## src/rtl/halfband_pkg.sv

```systemverilog
// Shared definitions for the parametrised 2x halfband interpolator:
// mode encodings, width helpers and the default coefficient set.
package halfband_pkg;

  typedef enum logic [1:0] {
    MODE_FILT   = 2'b00,
    MODE_ZSTUFF = 2'b01,
    MODE_HOLD   = 2'b10
  } hb_mode_e;

  localparam int DEF_DATA_W = 18;
  localparam int DEF_COEF_W = 18;
  localparam int DEF_N_SIDE = 2;

  // k=0 (innermost pair) occupies the low COEF_W bits.
  localparam logic [DEF_N_SIDE*DEF_COEF_W-1:0] DEF_COEFS = {-18'sd9220, 18'sd74920};

  function automatic int clog2(input int v);
    int r;
    r = 0;
    for (int i = 0; i < 31; i++) begin
      if ((1 << i) < v) r = i + 1;
    end
    return r;
  endfunction

  function automatic int acc_width(input int data_w, input int coef_w, input int n_side);
    return data_w + coef_w + 1 + clog2(n_side);
  endfunction

endpackage

```

## src/rtl/hb_round_sat.sv

```systemverilog
// Round-half-up of a fixed-point accumulator by FRAC_W bits, then saturate
// to a signed DATA_W result with a clip flag.
module hb_round_sat
  import halfband_pkg::*;
#(
  parameter int ACC_W  = 38,
  parameter int DATA_W = 18,
  parameter int FRAC_W = 18
) (
  input  logic signed [ACC_W-1:0]  acc,
  output logic signed [DATA_W-1:0] y,
  output logic                     clip
);

  // One guard bit keeps the rounding bias from overflowing the accumulator.
  localparam int EXT_W = ACC_W + 1;
  localparam int R_W   = EXT_W - FRAC_W;
  localparam longint LIM = longint'(1) <<< (DATA_W - 1);
  localparam logic signed [R_W-1:0] MAX_R = R_W'(LIM - 1);
  localparam logic signed [R_W-1:0] MIN_R = R_W'(-LIM);

  function automatic logic signed [R_W-1:0] round_half_up(input logic signed [ACC_W-1:0] a);
    logic signed [EXT_W-1:0] biased;
    biased = EXT_W'(a) + (EXT_W'(1) <<< (FRAC_W - 1));
    return biased[EXT_W-1:FRAC_W];
  endfunction

  // Returns {clip, value}.
  function automatic logic [DATA_W:0] saturate(input logic signed [R_W-1:0] r);
    if (r > MAX_R) return {1'b1, MAX_R[DATA_W-1:0]};
    if (r < MIN_R) return {1'b1, MIN_R[DATA_W-1:0]};
    return {1'b0, r[DATA_W-1:0]};
  endfunction

  logic signed [R_W-1:0] rnd;

  assign rnd       = round_half_up(acc);
  assign {clip, y} = saturate(rnd);

endmodule

```

## src/rtl/halfband_interp2_param.sv

```systemverilog
// 2x halfband interpolator: alternates a pass-through center tap with a
// symmetric FIR phase, with zero-stuff and sample-hold bypass modes.
module halfband_interp2_param
  import halfband_pkg::*;
#(
  parameter int DATA_W = DEF_DATA_W,
  parameter int COEF_W = DEF_COEF_W,
  parameter int N_SIDE = DEF_N_SIDE,
  parameter logic [N_SIDE*COEF_W-1:0] COEFS = DEF_COEFS
) (
  input  logic                     clk,
  input  logic                     reset,
  input  logic                     in_en,
  input  logic                     out_en,
  input  logic [1:0]               mode,
  input  logic signed [DATA_W-1:0] x_in,
  output logic signed [DATA_W-1:0] y,
  output logic                     y_valid,
  output logic                     sat
);

  localparam int ACC_W  = acc_width(DATA_W, COEF_W, N_SIDE);
  localparam int PROD_W = DATA_W + 1 + COEF_W;
  localparam int TAPS   = 2 * N_SIDE;

  logic signed [DATA_W-1:0] x_dly [TAPS];
  logic                     ph;
  logic signed [ACC_W-1:0]  prod [N_SIDE];
  logic signed [ACC_W-1:0]  acc_sum;
  logic signed [DATA_W-1:0] fir_y;
  logic                     fir_clip;
  logic signed [DATA_W-1:0] y_next;
  logic                     sat_next;
  logic                     center;
  logic                     strobe;

  // Symmetric pre-add and multiply per coefficient pair, full precision.
  for (genvar k = 0; k < N_SIDE; k++) begin : g_tap
    logic signed [COEF_W-1:0] c;
    logic signed [DATA_W:0]   pre;
    logic signed [PROD_W-1:0] mul;

    assign c       = COEFS[k*COEF_W +: COEF_W];
    assign pre     = {x_dly[N_SIDE-1-k][DATA_W-1], x_dly[N_SIDE-1-k]}
                   + {x_dly[N_SIDE+k][DATA_W-1], x_dly[N_SIDE+k]};
    assign mul     = PROD_W'(pre) * PROD_W'(c);
    assign prod[k] = ACC_W'(mul);
  end

  always_comb begin
    acc_sum = '0;
    for (int k = 0; k < N_SIDE; k++) acc_sum = acc_sum + prod[k];
  end

  hb_round_sat #(
    .ACC_W  (ACC_W),
    .DATA_W (DATA_W),
    .FRAC_W (COEF_W)
  ) u_round_sat (
    .acc  (acc_sum),
    .y    (fir_y),
    .clip (fir_clip)
  );

  // An in_en always lands on the center phase; otherwise ph=1 selects FIR.
  assign strobe = in_en | out_en;
  assign center = in_en | ~ph;

  always_comb begin
    y_next   = y;
    sat_next = 1'b0;
    case (mode)
      MODE_ZSTUFF: y_next = center ? x_dly[0] : '0;
      MODE_HOLD:   y_next = x_dly[0];
      default: begin
        if (center) begin
          y_next = x_dly[N_SIDE-1] >>> 1;
        end else begin
          y_next   = fir_y;
          sat_next = fir_clip;
        end
      end
    endcase
  end

  // Stage boundary: delay line, phase and registered output.
  always_ff @(posedge clk) begin
    if (reset) begin
      for (int i = 0; i < TAPS; i++) x_dly[i] <= '0;
      y       <= '0;
      y_valid <= 1'b0;
      sat     <= 1'b0;
      ph      <= 1'b0;
    end else begin
      if (in_en) begin
        x_dly[0] <= x_in;
        for (int i = 1; i < TAPS; i++) x_dly[i] <= x_dly[i-1];
      end
      y_valid <= strobe;
      sat     <= strobe & sat_next;
      if (strobe) begin
        y  <= y_next;
        ph <= in_en ? 1'b1 : ~ph;
      end
    end
  end

endmodule

```

## config.mk

```make
export PLATFORM = asap7
export DESIGN_NAME = halfband_interp2_param
export DESIGN_NICKNAME = d
export VERILOG_FILES = /design/src/rtl/halfband_pkg.sv /design/src/rtl/hb_round_sat.sv /design/src/rtl/halfband_interp2_param.sv
export SDC_FILE = /design/constraint.sdc
export NUM_CORES = 1
export LEC_CHECK = 0
export BUFFER_PORTS_ARGS = -buffer_cell BUFx3_ASAP7_75t_R
export CORE_MARGIN = 2
export CORE_UTILIZATION = 47
export CORNER = BC
export DETAILED_ROUTE_END_ITERATION = 16
export HOLD_SLACK_MARGIN = 5.0
export PLACE_DENSITY = 0.68
export SYNTH_ARGS = -nofsm -noshare
export SYNTH_HDL_FRONTEND = slang
export SYNTH_SLANG_ARGS = --single-unit
```

## constraint.sdc

```tcl
# times in ps, capacitances in fF
create_clock -name clk -period 3610 [get_ports clk]
set_clock_uncertainty 15 [all_clocks]
set_input_delay 361 -clock clk [delete_from_list [all_inputs] [get_ports clk]]
set_output_delay 361 -clock clk [all_outputs]
set_load 10 [all_outputs]
```

==> impl_metrics.env, run 1 <==
export IMPL_status="completed"
export IMPL_worst_slew_pin_slew_ps=274.1
export IMPL_slowest_stage="FAx1"
export IMPL_ios=44
export IMPL_gr_usage_m3_pct=19.01
export IMPL_synth_warning_count=1
export IMPL_critical_path_required_ps=3628
export IMPL_crit_top_cell="INVx1"
export IMPL_cts_max_path_buffers=2
export IMPL_cts_root_buf="BUFx8"
export IMPL_wire_per_inst_um=2.357
export IMPL_drtPass1Iterations=4
export IMPL_maxSlewHeadroom_pct=14.35
export IMPL_n_fill_cell=3283
export IMPL_ant_nets=0
export IMPL_slowest_delay_ps=154
export IMPL_hold_viol_final=0
export IMPL_antenna_cells=0
export IMPL_cts_htree_levels=3
export IMPL_drtIter0Drc=476
export IMPL_start_util_pct=47.85
export IMPL_dp_hpwl_um=5464
export IMPL_first_global_vias=20040
export IMPL_pre_cts_ws_ps=2318
export IMPL_fin_ws_ps=2307
export IMPL_via_per_inst=7.966
export IMPL_reg2reg_slack_ps=2307
export IMPL_cp_max_fo=16
export IMPL_fp_dieArea_um2=870.2
export IMPL_synthTopCellsByArea="XNOR2x2, FAx1, DFFHQNx1"
export IMPL_slew_viol_final=0
export IMPL_cts_setup_buffers=0
export IMPL_yosysSeqAreaShare_pct=8.874
export IMPL_wirelength_um=6515
export IMPL_end_kind="register"
export IMPL_cts_buffers=9
export IMPL_arrival_ps=1321
export IMPL_io_buffers=43
export IMPL_num_vias=22020
export IMPL_async_flop_share_pct=0
export IMPL_overflow=0
export IMPL_area_delta_synth_final_pct=1.546
export IMPL_ys_ff_latch=93
export IMPL_yosysMostFrequentCell="INVx1"
export IMPL_syn_nets=2782
export IMPL_num_rows=93
export IMPL_hold_path_class="register to register"
export IMPL_fmaxAchievable_ghz=0.7677
export IMPL_grt_setup_unrepaired="no"
export IMPL_syn_inst=2580
export IMPL_ctsHoldBuffers=0
export IMPL_drive_gt1_share_pct=42.91
export IMPL_gp_congestion=0.5972
export IMPL_insertion_delay_ps=42
export IMPL_yosys_top_cells_count="INVx1, XNOR2x2, FAx1, NAND2x1, AND2x2"
export IMPL_grt_busiest_layer="M2"
export IMPL_regArea_um2=27.12
export IMPL_hold_slack_ps=27.96
export IMPL_clock_sinks=93
export IMPL_cts_tree="done"
export IMPL_die_h_um=29.50
export IMPL_clkTransAtPathRegs_ps=16
export IMPL_ys_flop_type="DFFHQNx1"
export IMPL_ys_types=52
export IMPL_finalCritPeriodShare_pct=36.08
export IMPL_synth_top_area_share_pct=14.06
export IMPL_critical_path_class="register to register"
export IMPL_cap_violations=0
export IMPL_synthesis_area_um2=305.6
export IMPL_finalNetCount=2728
export IMPL_yosysTopAreaCell="XNOR2x2"
export IMPL_grt_usage_pct=8.787
export IMPL_avgSynthCellArea_um2=0.1185
export IMPL_m2_usage_pct=21.26
export IMPL_die_w_um=29.50
export IMPL_cts_resized_gates=0
export IMPL_finalSetupViolCount=0
export IMPL_grt_pass1_wl_um=10210
export IMPL_multi_input_area_um2=252.7
export IMPL_coreArea_um2=638.6
export IMPL_final_setup_tns_ps=0
export IMPL_drc_errors=0
export IMPL_grtUsagem4_pct=1.354
export IMPL_grt_max_degree=71
export IMPL_fin_crit_ps=1303
export IMPL_start_kind="register"
==> placed cells by master (no fill, tap or decap), types with 46 or more instances in the layout <==
master and n:
AND2x2 157, AND3x1 83, AO21x1 104, AOI21x1 46, BUFx3 49, DFFHQNx1 93
FAx1 178, INVx1 380, MAJx2 127, NAND2x1 159, NOR2x1 81, OA211x2 110
OA21x2 103, OR2x2 70, OR3x1 80, XNOR2x2 268, XOR2x2 132
==> state kept, by name, summed over array words and instances, names as in the netlist <==
name / flops
ph: 1
y: 18
sat: 1
x_dly: 72
y_valid: 1
==> layer usage <==
layer | routed length [um] | share of wire (%) | up-vias
M3 | 3388 | 52 | 1173
M1 | - | - | 8139
M5 | 62 | 0.95 | 0
M6 | 0 | 0 | 0
M2 | 2482 | 38 | 12640
M4 | 582 | 8.9 | 70
M7 | 0 | 0 | -
==> path summary, 6_finish.rpt <==
path	end	cells after the start	from
worst max-delay path	sat	38	x_dly[0][1]
worst min-delay path	y[14]	1	y[14]
worst max register to register	sat	38	x_dly[0][1]
worst min register to register	y[14]	1	y[14]
==> critical path: cells and delay by family (launching register included) <==
kind / cells / cell delay [ps]
DFF: 1 / 55
buffers and inverters: 6 / 154
AOI/OAI and AO/OA: 9 / 249
adders and majority gates: 8 / 379
and+or+nand+nor: 13 / 360
xor gates and xnor gates: 2 / 61
==> stage by stage <==
stage | cells | util (%) | cell area (um^2)
6_report | 2764 | 48.59 | 310.3
5_1_grt | 2764 | 48.59 | 310.3
4_1_cts | 2764 | 48.59 | 310.3
3_5_place_dp | 2748 | 48.18 | 307.7
3_3_place_gp | 2748 | 48.18 | 307.7
2_1_floorplan | 2580 | - | 305.6
==> area by class of cell <==
class | count | share of cell area (%)
flip-flops and latches | 93 | 8.739
clock inverters | 5 | 0.2255
repair buffers | 49 | 1.381
inverters | 383 | 5.412
clock buffers | 11 | 0.6202
well taps | 233 | 2.189
multi-input cells | 1990 | 81.43
==> cell families (layout without fill, tap and decap cells) <==
| kind of cell | count (synthesis) | in the layout | share of synthesized area (%) |
|---|---|---|---|
| XOR/XNOR | 401 | 401 | 21.05 |
| flip-flops | 93 | 93 | 8.874 |
| AND/OR/NAND/NOR | 740 | 740 | 22.57 |
| adder cells (fa/ha/maj) | 305 | 305 | 17.34 |
| buffers and inverters | 497 | 448 | 8.435 |
| AO/OA/AOI/OAI | 544 | 544 | 21.73 |
Power of run 1 is not shown: default switching activity piles up to over one toggle a cycle in this logic, so the estimate is an artifact.
==> run 2, diff against run 1 <==
PLACE_DENSITY = 0.7   (was 0.68)
clock period = 1080 ps   (was 3610 ps; I/O delays follow)
==> run 2 against run 1 <==
  * Clock-buffer cell count rose by 1
  * Sequential share of layout area fell by 0.47 points
  * Routed wire length rose by 4.3%
  * Sequential cell count did not move
  * Utilization rose by 2.8 points
  * Hold slack improved by 0.55 ps
  * Maximum frequency rose by 23%
  * Cell area rose by 5.8%
  * Global-route usage rose by 0.36 points
  * Critical endpoint unchanged
==> impl_metrics.env, run 2 (same netlist as run 1, synthesis figures left out) <==
export IMPL_drtIter0Drc=643
export IMPL_die_h_um=29.50
export IMPL_reg_top3="x_dly (72), y (18)"
export IMPL_r2r_start="x_dly[2][0]"
export IMPL_cts_max_path_buffers=2
export IMPL_mostFrequentLayoutCells="INVx1, XNOR2x2, BUFx3"
export IMPL_min_from="y[13]"
export IMPL_io_buffers=43
export IMPL_fin_crit_ps=1056
export IMPL_drive_gt1_share_pct=47.61
export IMPL_status="completed"
export IMPL_reg2reg_slack_ps=24
export IMPL_worst_hold_path_num_cells=1
export IMPL_insertion_delay_ps=44
export IMPL_grt_max_degree=71
export IMPL_cts_htree_levels=3
export IMPL_fp_dieArea_um2=870.2
export IMPL_finalCritPeriodShare_pct=97.74
export IMPL_die_w_um=29.50
export IMPL_overflow=0
export IMPL_layoutNonFillerInstCount=2957
export IMPL_finalSetupViolCount=0
export IMPL_grt_usage_pct=9.143
export IMPL_antenna_cells=0
export IMPL_grt_pass1_wl_um=10620
export IMPL_hold_path_end="y[13]"
export IMPL_cts_root_buf="BUFx8"
export IMPL_drc_errors=0
export IMPL_r2r_end="sat"
export IMPL_num_vias=22900
export IMPL_fmaxAchievable_ghz=0.9473
export IMPL_finalNetCount=2921
export IMPL_cts_tree="done"
export IMPL_cp_max_fo=4
export IMPL_slowest_delay_ps=54
export IMPL_wirelength_um=6798
export IMPL_cts_buffers=9
export IMPL_via_per_inst=7.746
export IMPL_largest_reg_flops=72
export IMPL_dp_hpwl_um=5711
export IMPL_arrival_ps=1074
export IMPL_worst_slew_pin_slew_ps=264.2
export IMPL_coreArea_um2=638.6
export IMPL_ant_nets=0
export IMPL_area_delta_synth_final_pct=7.428
export IMPL_hold_path_class="register to register"
export IMPL_start_kind="register"
export IMPL_clkTransAtPathRegs_ps=17
export IMPL_drtPass1Iterations=4
export IMPL_ff2ff_path_depth=44
export IMPL_first_global_vias=21050
export IMPL_maxSlewHeadroom_pct=17.43
export IMPL_critical_path_required_ps=1099
export IMPL_clock_sinks=93
export IMPL_slew_viol_final=0
export IMPL_dp_cells=2891
export IMPL_crit_top_cell="MAJx2"
export IMPL_hold_viol_final=0
export IMPL_slowest_stage="FAx1"
export IMPL_regMostFlops="x_dly"
export IMPL_critical_path_class="register to register"
export IMPL_wire_per_inst_um=2.299
export IMPL_num_rows=93
export IMPL_cap_violations=0
export IMPL_start_util_pct=47.85
export IMPL_final_common_cell="INVx1"
export IMPL_gp_congestion=0.6037
export IMPL_end_kind="register"
export IMPL_ios=44
## run 2: cell types whose count changed in the layout (fill, tap and decap cells not counted), sizes merged
cell | before | now
BUF | 60 | 254
CKINVDC | 1 | 0
## run 2: what timing repair did
action	in CTS	in global routing
resized for setup	0	20
gates cloned	0	1
setup endpoints to repair	14	19
pin swaps	10	59
setup buffers	15	34
hold buffers	0	0
## run 2: how the worst max path moves through the flow
stage,startpoint,endpoint,slack [ps]
2_1_floorplan,x_dly[2][2],sat,-155
3_3_place_gp,x_dly[2][4],y[8],3
3_5_place_dp,x_dly[0][1],y[8],-6
4_1_cts,x_dly[1][1],sat,8
5_1_grt,x_dly[0][2],sat,-0.7
6_report,x_dly[2][0],sat,24
## run 2: critical path, delay by kind of cell (launching register included)
family          cells  cell delay, ps
buf+inv             4              63
compound gates      6             118
fa+ha+maj          17             426
xor+xnor            5             140
simple gates       12             228
flops               1              46
## run 2: final cells by class
class                           instances  area [um^2]
Clock buffer                           12        2.362
Clock inverter                          4       0.4228
Fill cell                            3135        310.3
Inverter                              383        16.90
Multi-Input combinational cell       1990        253.0
Sequential cell                        93        27.15
Tap cell                              233        6.794
Timing Repair Buffer                  242        21.67
## run 2: stage by stage
stage	util [%]	cell area [um^2]	setup TNS (ps)	hold WS, ps	setup WS [ps]
after floorplan	-	305.9	-2698	25.30	-155.4
after global placement	50.21	320.7	0	28.06	3.063
after detailed placement	50.21	320.7	-51.86	27.72	-5.934
after CTS	50.85	324.8	0	28.00	7.571
after global routing	51.41	328.3	-0.6596	29.79	-0.6596
final	51.41	328.3	0	28.51	24.38
## run 2: layer usage
layer | wire length [um] | global-route usage, % | up-vias
M6 | 2 | 0 | 0
M1 | - | - | 8520
M5 | 58 | 0.5281 | 2
M3 | 3616 | 20.23 | 1180
M4 | 622 | 1.141 | 71
M7 | 0 | 0 | -
M2 | 2499 | 21.81 | 13130
Power of run 2 is left out for the same reason.
